--- src/rtl/cla_stream_controller_if.sv ---
// Operand/result stream bundle for cla_stream_controller; out_sat exists only with CLA_STREAM_SAT_EN.
// master = the controller side, slave = the producer/consumer side.
interface cla_stream_controller_if #(
    parameter int WIDTH = 8
);
    logic             in_valid;
    logic             in_ready;
    logic [WIDTH-1:0] in_a;
    logic [WIDTH-1:0] in_b;
    logic             out_valid;
    logic             out_ready;
    logic [WIDTH:0]   out_sum;
`ifdef CLA_STREAM_SAT_EN
    logic             out_sat;
`endif

    modport master (
        input  in_valid, in_a, in_b, out_ready,
`ifdef CLA_STREAM_SAT_EN
        output out_sat,
`endif
        output in_ready, out_valid, out_sum
    );

    modport slave (
        output in_valid, in_a, in_b, out_ready,
`ifdef CLA_STREAM_SAT_EN
        input  out_sat,
`endif
        input  in_ready, out_valid, out_sum
    );
endinterface

--- src/rtl/cla_stream_controller.sv ---
// Stream wrapper around the registered CLA: operand regs -> adder -> result FIFO (CLA_STREAM_SAT_EN adds saturation).
// Latency: accept at E0, result visible on out_sum after E2 (adder registers at E1, FIFO captures at E2).
// Backpressure: in_ready is a credit check on registered state, so no result can ever be dropped.
module cla_stream_controller #(
    parameter int WIDTH      = 8,
    parameter int FIFO_DEPTH = 4
) (
    input  logic                    clk,
    input  logic                    reset,
    cla_stream_controller_if.master strm,
    output logic [WIDTH-1:0]        addend_0,
    output logic [WIDTH-1:0]        addend_1,
    input  logic [WIDTH:0]          adder_sum,
    output logic                    busy
);
    localparam int PW = (FIFO_DEPTH > 1) ? $clog2(FIFO_DEPTH) : 1;
    localparam int CW = $clog2(FIFO_DEPTH + 1);

    logic [WIDTH:0]  mem [FIFO_DEPTH];
    logic [PW-1:0]   wr_ptr;
    logic [PW-1:0]   rd_ptr;
    logic [CW-1:0]   count;
    logic            v1;
    logic            v2;
    logic            accept;
    logic            push;
    logic            pop;
    logic [CW:0]     inflight;
    logic [WIDTH:0]  wr_dat;

    // Every transaction past the input holds a credit until its result is popped.
    assign inflight      = {1'b0, count} + (CW+1)'(v1) + (CW+1)'(v2);
    assign strm.in_ready = ~reset & (inflight < (CW+1)'(FIFO_DEPTH));
    assign accept        = strm.in_valid & strm.in_ready;
    assign push          = v2;
    assign strm.out_valid = (count != '0);
    assign pop           = strm.out_valid & strm.out_ready;
    assign strm.out_sum  = mem[rd_ptr];
    assign busy          = v1 | v2 | (count != '0);

`ifdef CLA_STREAM_SAT_EN
    logic            sat_mem [FIFO_DEPTH];
    logic            wr_sat;

    assign wr_sat       = adder_sum[WIDTH];
    assign wr_dat       = wr_sat ? {1'b0, {WIDTH{1'b1}}} : adder_sum;
    assign strm.out_sat = sat_mem[rd_ptr];

    always_ff @(posedge clk or posedge reset) begin
        if (reset) begin
            for (int i = 0; i < FIFO_DEPTH; i++) sat_mem[i] <= 1'b0;
        end else if (push) begin
            sat_mem[wr_ptr] <= wr_sat;
        end
    end
`else
    assign wr_dat = adder_sum;
`endif

    always_ff @(posedge clk or posedge reset) begin
        if (reset) begin
            addend_0 <= '0;
            addend_1 <= '0;
            v1       <= 1'b0;
            v2       <= 1'b0;
        end else begin
            if (accept) begin
                addend_0 <= strm.in_a;
                addend_1 <= strm.in_b;
            end
            v1 <= accept;
            v2 <= v1;
        end
    end

    // Storage is cleared on reset so no pre-reset result can reach out_sum.
    always_ff @(posedge clk or posedge reset) begin
        if (reset) begin
            for (int i = 0; i < FIFO_DEPTH; i++) mem[i] <= '0;
            wr_ptr <= '0;
            rd_ptr <= '0;
            count  <= '0;
        end else begin
            if (push) begin
                mem[wr_ptr] <= wr_dat;
                wr_ptr      <= wr_ptr + PW'(1);
            end
            if (pop) rd_ptr <= rd_ptr + PW'(1);
            case ({push, pop})
                2'b10:   count <= count + CW'(1);
                2'b01:   count <= count - CW'(1);
                default: count <= count;
            endcase
        end
    end

    no_overflow: assert property (@(posedge clk) disable iff (reset)
        !(push && (count == CW'(FIFO_DEPTH))));
endmodule

--- src/flat_wrapper.sv ---
// flat-port wrapper written by rule: the top's interface ports become plain ports
module cla_stream_controller_flat 
#(
    parameter int WIDTH      = 8,
    parameter int FIFO_DEPTH = 4
)
  (clk, reset, addend_0, addend_1, adder_sum, busy, strm_in_valid, strm_in_a, strm_in_b, strm_out_ready, strm_in_ready, strm_out_valid, strm_out_sum);
  cla_stream_controller_if #(.WIDTH(WIDTH)) strm_i ();
  input  logic clk;
  input  logic reset;
  output logic [WIDTH-1:0] addend_0;
  output logic [WIDTH-1:0] addend_1;
  input  logic [WIDTH:0] adder_sum;
  output logic busy;
  input wire logic [$bits(strm_i.in_valid)-1:0] strm_in_valid;
  input wire logic [$bits(strm_i.in_a)-1:0] strm_in_a;
  input wire logic [$bits(strm_i.in_b)-1:0] strm_in_b;
  input wire logic [$bits(strm_i.out_ready)-1:0] strm_out_ready;
  output wire logic [$bits(strm_i.in_ready)-1:0] strm_in_ready;
  output wire logic [$bits(strm_i.out_valid)-1:0] strm_out_valid;
  output wire logic [$bits(strm_i.out_sum)-1:0] strm_out_sum;
  assign strm_i.in_valid = strm_in_valid;
  assign strm_i.in_a = strm_in_a;
  assign strm_i.in_b = strm_in_b;
  assign strm_i.out_ready = strm_out_ready;
  assign strm_in_ready = strm_i.in_ready;
  assign strm_out_valid = strm_i.out_valid;
  assign strm_out_sum = strm_i.out_sum;
  cla_stream_controller #(.WIDTH(WIDTH), .FIFO_DEPTH(FIFO_DEPTH)) u_core (.clk(clk), .reset(reset), .strm(strm_i), .addend_0(addend_0), .addend_1(addend_1), .adder_sum(adder_sum), .busy(busy));
endmodule
--- config.mk ---
export PLATFORM = ihp-sg13g2
export DESIGN_NAME = cla_stream_controller_flat
export DESIGN_NICKNAME = d
export VERILOG_FILES = /design/src/rtl/cla_stream_controller_if.sv /design/src/rtl/cla_stream_controller.sv /design/src/flat_wrapper.sv
export SDC_FILE = /design/constraint.sdc
export NUM_CORES = 1
export LEC_CHECK = 0
export ABC_AREA = 0
export BUFFER_PORTS_ARGS = -buffer_cell sg13g2_buf_2
export CORE_MARGIN = 35
export CORE_UTILIZATION = 40
export DETAILED_ROUTE_END_ITERATION = 16
export GPL_TIMING_DRIVEN = 0
export HOLD_SLACK_MARGIN = 0.08
export PLACE_DENSITY_LB_ADDON = 0.2
export SYNTH_ARGS = -nofsm -noshare
export SYNTH_HDL_FRONTEND = slang
export SYNTH_SLANG_ARGS = --single-unit
--- constraint.sdc ---
create_clock -name clk -period 1.7 [get_ports clk]
set_input_delay 0.17 -clock clk [delete_from_list [all_inputs] [get_ports clk]]
set_output_delay 0.17 -clock clk [all_outputs]
set_load 0.05 [all_outputs]
Word-level counts from Yosys, hierarchy flattened
Index checks and enable logic that the tools add are counted.
{"block": "totals", "output_inout_bits": 28, "register_bits": 61, "elab_cells": 41, "in_bits": 29}
{"block": "op_classes", "bitwise": 8, "reduce_logical": 3, "muxes": 7, "n_lt_le_gt_ge": 4, "n_addsub": 6, "n_eq_ne": 2}
{"operator": "$bwmux 36", "count": 1}
{"operator": "$mux 9", "count": 3}
{"operator": "$bmux 9 s2", "count": 1}
{"operator": "$demux 9 s2", "count": 1}
{"operator": "$ge 3x3->1 const B", "count": 2}
{"operator": "$not 2->3", "count": 2}
{"operator": "$pmux 3 s2", "count": 1}
{"operator": "$add 2x1->2 const B", "count": 2}
{"operator": "$add 3x1->4", "count": 1}
{"operator": "$add 4x1->4", "count": 1}
{"operator": "$lt 4x3->1 const B", "count": 1}
{"operator": "$add 3x1->3 const B", "count": 1}
{"operator": "$and 1x1->1", "count": 3}
{"operator": "$lt 3x1->1 const B", "count": 1}
{"operator": "$reduce_bool 3->1", "count": 1}
{"operator": "$sub 3x1->3 const B", "count": 1}
{"operator": "$eq 2x1->1 const B", "count": 1}
{"operator": "$eq 2x2->1 const B", "count": 1}
{"operator": "$or 1x1->1", "count": 2}
{"operator": "$reduce_bool 2->1", "count": 1}
{"operator": "$logic_and 1x1->1", "count": 1}
{"operator": "$not 1->1", "count": 1}

Longest topological paths before layout
Gate-level depths: netlist of run 1.
{"block": "logic_depth", "word_depth": 6, "depth_mapped": 6, "depth_no_buf": 4}

Worst setup path before layout of run 1
OpenSTA, ideal clock, no wires.
{"block": "synth_path", "path_kind": "register to register", "startpoint": "register u_core.count[0]", "endpoint": "register u_core.addend_0[0]", "path_buffers": 2, "path_stages_with_launch": 7, "setup_ps": 121, "setup_slack_ps": 212, "required_ps": 1579, "synth_period_minus_slack_ps": 1488, "t_arrival_ps": 1367, "cell_sequence": "dfrbpq_1 > or2_1 > a221oi_1 > nand2_2 > buf_8 > buf_16 > mux2_1"}
{"block": "synth_via", "elab_chain_len": 5}
{"item": "start, declared", "line_no": "cla_stream_controller.sv:22", "rtl": "logic [CW-1:0] count;"}
{"item": "start signal, assigned", "line_no": "cla_stream_controller.sv:90", "rtl": "2'b10: count <= count + CW'(1);"}
{"item": "start signal, assigned", "line_no": "cla_stream_controller.sv:91", "rtl": "2'b01: count <= count - CW'(1);"}
{"item": "start signal, assigned", "line_no": "cla_stream_controller.sv:92", "rtl": "default: count <= count;"}
{"item": "$add 3x1->4", "line_no": "cla_stream_controller.sv:32", "rtl": "assign inflight = {1'b0, count} + (CW+1)'(v1) + (CW+1)'(v2);"}
{"item": "$add 4x1->4", "line_no": "cla_stream_controller.sv:32"}
{"item": "$lt 4x3->1", "line_no": "cla_stream_controller.sv:33", "rtl": "assign strm.in_ready = ~reset & (inflight < (CW+1)'(FIFO_DEPTH));"}
{"item": "$and 1x1->1", "line_no": "cla_stream_controller.sv:33"}
{"item": "net strm_in_ready", "line_no": "flat_wrapper.sv:19", "rtl": "output wire logic [$bits(strm_i.in_ready)-1:0] strm_in_ready;"}
{"item": "$and 1x1->1", "line_no": "cla_stream_controller.sv:34", "rtl": "assign accept = strm.in_valid & strm.in_ready;"}
{"item": "end signal, assigned", "line_no": "cla_stream_controller.sv:68", "rtl": "addend_0 <= strm.in_a;"}
{"item": "end, declared", "line_no": "cla_stream_controller.sv:11", "rtl": "output logic [WIDTH-1:0] addend_0,"}
The timed path passes the listed nets, and every way through them passes these cells.
A chain may end at the register's enable or synchronous reset.

Worst setup path after layout of run 1
{"block": "layout_path", "startpoint": "register u_core.rd_ptr[0]", "endpoint": "output strm_out_sum[0]"}
{"block": "layout_via", "elab_chain_len": 4}
{"item": "start, declared", "line_no": "cla_stream_controller.sv:21", "rtl": "logic [PW-1:0] rd_ptr;"}
{"item": "start signal, assigned", "line_no": "cla_stream_controller.sv:88", "rtl": "if (pop) rd_ptr <= rd_ptr + PW'(1);"}
{"item": "$not 2->3 (not written as such)", "line_no": "cla_stream_controller.sv:38", "rtl": "assign strm.out_sum = mem[rd_ptr];"}
{"item": "$bmux 9 s2", "line_no": "cla_stream_controller.sv:38"}
{"item": "$mux 9 (not written as such) (2 in a row)", "line_no": "cla_stream_controller.sv:38"}
{"item": "end, declared", "line_no": "flat_wrapper.sv:21", "rtl": "output wire logic [$bits(strm_i.out_sum)-1:0] strm_out_sum;"}
No other way between the ends. The select of a mux whose other input is x is not followed.

==> results of run 1 <==
flip-flops by register name (all words and copies together), names as in the netlist:
name,flops
u_core.addend_0,8
u_core.wr_ptr,2
u_core.push,1
u_core.count,3
u_core.rd_ptr,2
u_core.mem,36
u_core.v1,1
u_core.addend_1,8
through the flow:
stage               worst slack, ns  area, µm²  instances
floorplan                     0.212       4780        166
global placement             -0.246       5290        222
detailed placement            0.378       5420        240
CTS                          0.0187       6250        286
global route                  0.128       6260        286
finish                        0.217       6260        286
per-layer routing:
metal | wire [µm] | up-vias | GRT usage, %
Metal5 | 0 | - | 0
Metal2 | 5330 | 734 | 10.2
Metal3 | 4020 | 0 | 6.57
Metal4 | 0 | 0 | 0
Metal1 | - | 903 | -
power breakdown:
part	switching, µW	internal, µW	total (µW)
clock	402	713	1120
sequential	223	2780	3000
combinational	1020	911	1930
worst max-delay path, delay by kind of cell, from the launching register on:
kind | cells | cell delay, ns
buf+inv | 3 | 0.49
mux | 1 | 0.28
flops | 1 | 0.21
timing repair:
action | CTS | global route
setup endpoints to repair | 0 | 6
hold endpoints to repair | 55 | 0
resized for setup | 0 | 1
hold buffers | 26 | 0
area by class of cell:
class	count	area [µm²]	area share, %
Sequential cell	61	2990	47.8
Buffer	9	122	1.94
Inverter	3	16.3	0.261
Clock inverter	3	16.3	0.261
Timing Repair Buffer	100	1070	17.0
Multi-Input combinational cell	93	1660	26.5
Clock buffer	17	392	6.26
Yosys cell counts, drive strengths merged:
master and instances:
nand2b 1, a221oi 2, xor2 2, nand3 2
nor2b 3, xnor2 4, mux4 9, a21oi 3
nor3 2, mux2 53, and2 2, nand2 3
inv 3, nor2 1, nand3b 1, and4 1
dfrbpq 61, or2 2, buf 9, or3 2
worst paths after layout:
check / to / slack, ns / depth (start not counted)
worst max register to register: u_core.addend_0[3]$_DFFE_PP0P_ / 0.43 / 7
min in group clk: u_core.addend_1[4]$_DFFE_PP0P_ / 0.19 / 4
worst max-delay path: strm_out_sum[0] / 0.22 / 4
worst min register to register: u_core.push$_DFF_PP0_ / 0.23 / 0
max in group asynchronous: u_core.addend_0[1]$_DFFE_PP0P_ / 0.97 / 5
worst min-delay path: u_core.addend_1[0]$_DFFE_PP0P_ / 0.19 / 3
kinds of logic (layout without fill, tap and decap cells):
family | after synthesis | in the layout
xor gates and xnor gates | 6 | 6
AOI/OAI and AO/OA | 5 | 5
muxes | 62 | 62
DFF | 61 | 61
and+or+nand+nor | 20 | 20
buffers and inverters | 12 | 132
==> results_dict.tcl, run 1 <==
set metrics [dict create \
    yosysSeqAreaShare_pct 62.5 \
    insertion_delay_ns 0.33 \
    crit_chain "buf_2 -> buf_2 -> mux4_1 -> buf_2" \
    ir_drop_v 0.00792 \
    vias 1637 \
    failed_checks "fanout limit" \
    avgSynthCellArea_um2 28.8 \
    slowest_stage "mux4_1" \
    power_leakage_uw 0.382 \
    synth_comb_area_leader "multiplexers" \
    clkTransAtPathRegs_ns 0.03 \
    die_w_um 179 \
    finalPower_uw 6040 \
    end_kind "output pin" \
    initial_utilization_pct 41.5 \
    wl_um 9360 \
    io_pins 57 \
    drv_fanout 1 \
    crit_start "u_core.rd_ptr[0]$_DFFE_PP0P_" \
    clock_path_buffers 2 \
    worst-setup-path-type "reg -> out" \
    hold_path.class "in -> async" \
    final_common_cell "dfrbpq_1" \
    via_per_inst 5.72 \
    cts_root_buf "buf_4" \
    utilization_pct 54.2 \
    synth_seq_cells 61 \
    post-route-period-util_pct 87.3 \
    ys_warn_count 1 \
    critPathMostFrequentCell "buf_2" \
    die_h_um 179 \
    grt_pass1_vias 1928 \
    coreArea_mm2 0.0115 \
    arrival_ns 1.31 \
    synth.top_cells.by_area "dfrbpq_1, mux2_1, mux4_1, mux2_2, xnor2_1" \
    worst_slew_pin_slew_ns 0.317 \
    post-cts-setup-buffers 0 \
    grt_antenna_before_repair 0 \
    taps 0 \
    fp-row-count 28 \
    numCtsBuffers 17 \
    route.detailed.wl_per_inst_um 32.7 \
    critPathMaxFanout 8 \
    cpPeakStageDelay_ns 0.28 \
    post-dp-hpwl_um 6960 \
    reg2reg_from "u_core.count[1]$_DFFE_PP0P_" \
    drv_cap 0 \
    p_per_area_mw_per_mm2 966 \
    cts.sinks 61 \
    ant_nets 0 \
    synth_largest_area_cell "dfrbpq_1" \
    drt_iter0_drc 55 \
    tritoncts "done" \
    place.port_buffers 56 \
    syn_inst 166 \
    grt_pass1_wl_um 13800 \
    layout_min_cycle_time_ns 1.48 \
    first_pass_iters 4 \
    skew_ns 0.00272 \
    fmaxAchievable_mhz 674 \
    drive_gt1_share_pct 30.1 \
    nFillCells 605 \
    synth_compound_area_share_pct 1.18 \
    synth_xor_area_share_pct 1.82 \
    relSlewSlack_pct 87.4 \
    grt-ovfl-total 0 \
    grt_setup_unrepaired "no" \
    dieArea_mm2 0.0322 \
    start_kind "flop" \
    slew_viol_final 0 \
    hold_slack_ns 0.187 \
    synth_cell_type_count 26 \
    nets 314 \
    setup_viol 0 \
    syn_area_mm2 0.00478 \
    gp_congestion 0.499 \
    setup-tns-final_ns 0 \
    synth_top_area_share_pct 62.5 \
    diodes 0 \
    finalHoldViolCount 0 \
    required_ns 1.53 \
    synthSimpleGateAreaFrac_pct 4.10 \
    grt_use_total_pct 4.09 \
    synthesis.nets 195 \
    grt_start_max_net_pins 17 \
    synth_mux_area_share_pct 27.5 \
    layout_common_cells "dfrbpq_1, buf_2, mux2_1" \
    h-tree-depth 4 \
    area_delta_synth_final_pct 30.8 \
    drc 0 \
    outcome "finished, violations left" \
]
No activity file was read; power rests on OpenSTA's default activity.
==> inputs of run 2 (changes only) <==
==> constraint.sdc (replaced) <==
create_clock -name clk -period 1.7 [get_ports clk]
set_input_delay 0.34 -clock clk [delete_from_list [all_inputs] [get_ports clk]]
set_output_delay 0.34 -clock clk [all_outputs]
set_load 0.05 [all_outputs]
==> results_dict.tcl, run 2 (synthesis gave the netlist of run 1 again) <==
set metrics [dict create \
    coreArea_mm2 0.0115 \
    ant_nets 0 \
    p_int_uw 4370 \
    layout_common_cells "dfrbpq_1, buf_2, mux2_1" \
    cpPeakStageDelay_ns 0.25 \
    initial_utilization_pct 41.5 \
    drc 0 \
    largest_reg_flops 36 \
    power_switching_share_pct 27.3 \
    via_per_inst 5.92 \
    grt_start_max_net_pins 17 \
    end_kind "output pin" \
    crit_chain "buf_2 -> buf_4 -> mux4_1 -> buf_2" \
    wl_metal2_um 5020 \
    setup_viol 0 \
    drv_cap 0 \
    taps 0 \
    die_w_um 179 \
    wl_metal4_um 0 \
    cts_root_buf "buf_4" \
    ir_drop_v 0.00794 \
    gp_congestion 0.499 \
    relSlewSlack_pct 87.9 \
    drive_gt1_share_pct 33.1 \
    nFillCells 639 \
    finalHoldViolCount 0 \
    first_pass_iters 2 \
    start_kind "flop" \
    post-dp-hpwl_um 6960 \
    cp_top_family "buffers and inverters" \
    grt_use_total_pct 3.93 \
    p_clk_share_pct 18.6 \
    wl_um 8980 \
    p_per_area_mw_per_mm2 1030 \
    hold_path.class "in -> reg" \
    hold-path-cell-count 2 \
    dieArea_mm2 0.0322 \
    skew_ns 0.00294 \
    combPwrFrac_pct 31.5 \
    critPathMostFrequentCell "buf_2" \
    slew_viol_final 0 \
    numCtsBuffers 17 \
    nets 288 \
    max_flop_register "u_core.mem" \
    post-route-period-util_pct 93.4 \
    worst_slew_pin_slew_ns 0.303 \
    grt-ovfl-total 0 \
    post-cts-setup-buffers 0 \
    pwr-share-seq_pct 49.9 \
    grt_setup_unrepaired "no" \
    drv_fanout 1 \
    reg_top3 "u_core.mem x36, u_core.addend_0 x8, u_core.addend_1 x8" \
    outcome "finished, violations left" \
    diodes 0 \
    die_h_um 179 \
    tritoncts "done" \
    grt_pass1_wl_um 13100 \
    slowest_stage "mux4_1" \
    arrival_ns 1.25 \
    power_leakage_uw 0.398 \
    required_ns 1.36 \
    crit_buf_inv 3 \
    cts.sinks 61 \
    route.detailed.wl_per_inst_um 34.5 \
    wl_metal3_um 3960 \
    worst-setup-path-type "reg -> out" \
    insertion_delay_ns 0.33 \
    layout_min_cycle_time_ns 1.59 \
    area_delta_synth_final_pct 22.0 \
    clock_path_buffers 2 \
    failed_checks "fanout limit" \
    io_pins 57 \
    utilization_pct 50.6 \
    grt_antenna_before_repair 0 \
    finalPower_uw 6010 \
    place.port_buffers 56 \
    grt_pass1_vias 1803 \
    critPathMaxFanout 8 \
    r2r_cells 7 \
    clkTransAtPathRegs_ns 0.03 \
    fmaxAchievable_mhz 630 \
    ctsHoldBuffers 0 \
    power_switching_uw 1640 \
    vias 1540 \
    fp-row-count 28 \
    worst-path-stages 4 \
    setup-tns-final_ns 0 \
    h-tree-depth 4 \
    drt_iter0_drc 54 \
    final_common_cell "dfrbpq_1" \
]
run 2: worst reg2reg max path, delay by kind of cell, from the launching register on:
family / cells / stage delay, ns
mux: 1 / 0.17
simple gates: 2 / 0.21
flops: 1 / 0.23
buf+inv: 3 / 0.35
compound gates: 1 / 0.20
run 2: metrics by stage:
step / hold slack (ns) / setup WS, ns / std cells / cell area (µm²)
floorplan: 0.208 / 0.0817 / 166 / 4780
global placement: 0.228 / -0.416 / 222 / 5290
detailed placement: 0.226 / 0.208 / 240 / 5420
CTS: 0.180 / 0.0123 / 260 / 5830
global route: 0.167 / 0.00281 / 260 / 5840
finish: 0.198 / 0.112 / 260 / 5840
run 2: metal layers:
layer / part of all wire, % / GRT usage [%]
Metal2: 56 / 9.57
Metal3: 44 / 6.46
Metal4: 0 / 0
Metal5: 0 / 0
run 2: path summary, 6_finish.rpt:
path	slack, ns	startpoint	to
setup reg to reg	0.43	u_core.count[1]$_DFFE_PP0P_	u_core.addend_0[3]$_DFFE_PP0P_
max in group asynchronous	0.79	reset	u_core.addend_0[2]$_DFFE_PP0P_
hold reg to reg	0.23	u_core.v1$_DFF_PP0_	u_core.push$_DFF_PP0_
setup / recovery	0.11	u_core.rd_ptr[0]$_DFFE_PP0P_	strm_out_sum[8]
min in group asynchronous	0.36	reset	u_core.addend_1[0]$_DFFE_PP0P_
hold / removal	0.20	strm_in_b[0]	u_core.addend_1[0]$_DFFE_PP0P_
run 2: area by class of cell:
type | instances | area (µm²) | share of cell area (%)
sequential | 61 | 2990 | 51.2
clock buffer | 17 | 392 | 6.71
multi-input combinational | 93 | 1660 | 28.4
timing repair buffer | 74 | 646 | 11.1
buffer | 9 | 122 | 2.08
inverter | 3 | 16.3 | 0.280
clock inverter | 3 | 16.3 | 0.280
run 2: repair_timing:
| action | 4_1_cts | 5_1_grt |
|---|---|---|
| pin swaps | 0 | 0 |
| resized for setup | 1 | 1 |
| endpoints found under the setup margin | 6 | 6 |
run 2: power by group through the flow:
stage / sequential, µW / clock (µW) / combinational [µW]
floorplan: 3140 / 0 / 1260
global placement: 3020 / 0 / 1890
detailed placement: 3030 / 0 / 1930
CTS: 3010 / 1150 / 1940
global route: 3050 / 1210 / 2020
finish: 3000 / 1120 / 1900
==> inputs of run 3 (changes only) <==
PLACE_DENSITY = 0.69   (was default)
PLACE_DENSITY_LB_ADDON = default   (was 0.2)
==> results_dict.tcl, run 3 (synthesis gave the netlist of run 1 again) <==
set metrics [dict create \
    r2r_cells 7 \
    power_leakage_uw 0.398 \
    worst_r2r_endpoint "u_core.addend_1[6]$_DFFE_PP0P_" \
    outcome "finished, violations left" \
    drc 0 \
    drv_cap 0 \
    io_pins 57 \
    start_kind "flop" \
    drive_gt1_share_pct 33.5 \
    ff2ff_setup_slack_ns 0.41 \
    die_w_um 179 \
    numCtsBuffers 17 \
    h-tree-depth 4 \
    required_ns 1.36 \
    diodes 0 \
    relSlewSlack_pct 88.8 \
    fmaxAchievable_mhz 629 \
    arrival_ns 1.25 \
    end_kind "output pin" \
    layout_min_cycle_time_ns 1.59 \
    ant_nets 0 \
    post-route-period-util_pct 93.5 \
    post-dp-hpwl_um 6890 \
    grt_start_max_net_pins 17 \
    via_per_inst 6.24 \
    drv_fanout 1 \
    holdCritStartpoint "strm_in_a[3]" \
    reg_top3 "u_core.mem x36, u_core.addend_0 x8, u_core.addend_1 x8" \
    nets 288 \
    finalPower_uw 6020 \
    crit_start "u_core.rd_ptr[0]$_DFFE_PP0P_" \
    ir_drop_v 0.0110 \
    taps 0 \
    failed_checks "fanout limit" \
    place.port_buffers 56 \
    slew_viol_final 0 \
    hold_path.class "in -> reg" \
    first_pass_iters 4 \
    reg2reg_from "u_core.count[1]$_DFFE_PP0P_" \
    largest_reg_flops 36 \
    dieArea_mm2 0.0322 \
    layout_common_cells "dfrbpq_1, buf_2, mux2_1" \
    nFillCells 622 \
    worst-setup-path-type "reg -> out" \
    min_to "u_core.addend_0[3]$_DFFE_PP0P_" \
    fp-row-count 28 \
    vias 1622 \
    clock_path_buffers 2 \
    post-cts-setup-buffers 0 \
    critPathMaxFanout 8 \
    die_h_um 179 \
    worst_slew_pin_slew_ns 0.282 \
    grt-ovfl-total 0 \
    initial_utilization_pct 41.5 \
    grt_use_total_pct 3.95 \
    wl_um 8910 \
    cts_root_buf "buf_4" \
    grt_pass1_wl_um 13200 \
    grt_pass1_vias 1816 \
    finalHoldViolCount 0 \
    hold-path-cell-count 2 \
    cts.sinks 61 \
    setup_viol 0 \
    insertion_delay_ns 0.33 \
    gp_congestion 0.559 \
    area_delta_synth_final_pct 22.1 \
    max_flop_register "u_core.mem" \
    tritoncts "done" \
    skew_ns 0.00394 \
    route.detailed.wl_per_inst_um 34.3 \
    grt_antenna_before_repair 0 \
    drt_iter0_drc 52 \
    clkTransAtPathRegs_ns 0.03 \
    p_per_area_mw_per_mm2 1030 \
    coreArea_mm2 0.0115 \
    setup-tns-final_ns 0 \
    grt_setup_unrepaired "no" \
    final_common_cell "dfrbpq_1" \
]
[run 3: worst max-delay path by stage]
stage / to / slack [ns] / cells past startpoint
3_5_place_dp: strm_out_sum[8] / 0.19 / 4
5_1_grt: strm_out_sum[6] / 0.04 / 4
6_report: strm_out_sum[8] / 0.11 / 4
4_1_cts: strm_out_sum[8] / 0.007 / 4
2_1_floorplan: u_core.addend_0[0]$_DFFE_PP0P_ / 0.08 / 1
3_3_place_gp: u_core.mem[22]$_DFFE_PP0P_ / -0.35 / 2
[run 3: per-layer routing]
layer   GRT usage, %  routed length [µm]
Metal2          8.11                3940
Metal3          7.67                4900
Metal4             0                  75
Metal5             0                   0
[run 3: what timing repair did]
item | 4_1_cts | 5_1_grt
resized for setup | 1 | 2
setup endpoints to repair | 6 | 7
hold endpoints to repair | 0 | 0
hold buffers | 0 | 0
[run 3: per-stage QoR]
stage                     hold WS (ns)  cells  instance area (µm²)  setup WS [ns]  util (%)
after detailed placement         0.234    240                 5420          0.190      47.0
after CTS                        0.193    260                 5830        0.00662      50.6
after floorplan                  0.208    166                 4780         0.0817         -
after global placement           0.227    222                 5290         -0.353      45.9
after global routing             0.173    260                 5840         0.0377      50.6
final                            0.204    260                 5840          0.110      50.6
[run 3: critical path: stages, from the launching register on]
cell and delay, ns:
dfrbpq_1 0.20, buf_2 0.14, buf_4 0.18, mux4_1 0.25, buf_2 0.15
[run 3: area by class of cell]
type                    instances  area, µm²  share of cell area (%)
flip-flops and latches         61       2990                    51.2
multi-input cells              93       1660                    28.4
repair buffers                 74        648                    11.1
clock buffers                  17        392                    6.71
plain buffers                   9        122                    2.08
clock inverters                 3       16.3                   0.280
inverters                       3       16.3                   0.280
[run 3: power breakdown]
| part | switching [µW] | total [µW] | internal, µW |
|---|---|---|---|
| registers | 223 | 3000 | 2780 |
| logic | 1020 | 1900 | 884 |
| clock network | 403 | 1120 | 712 |
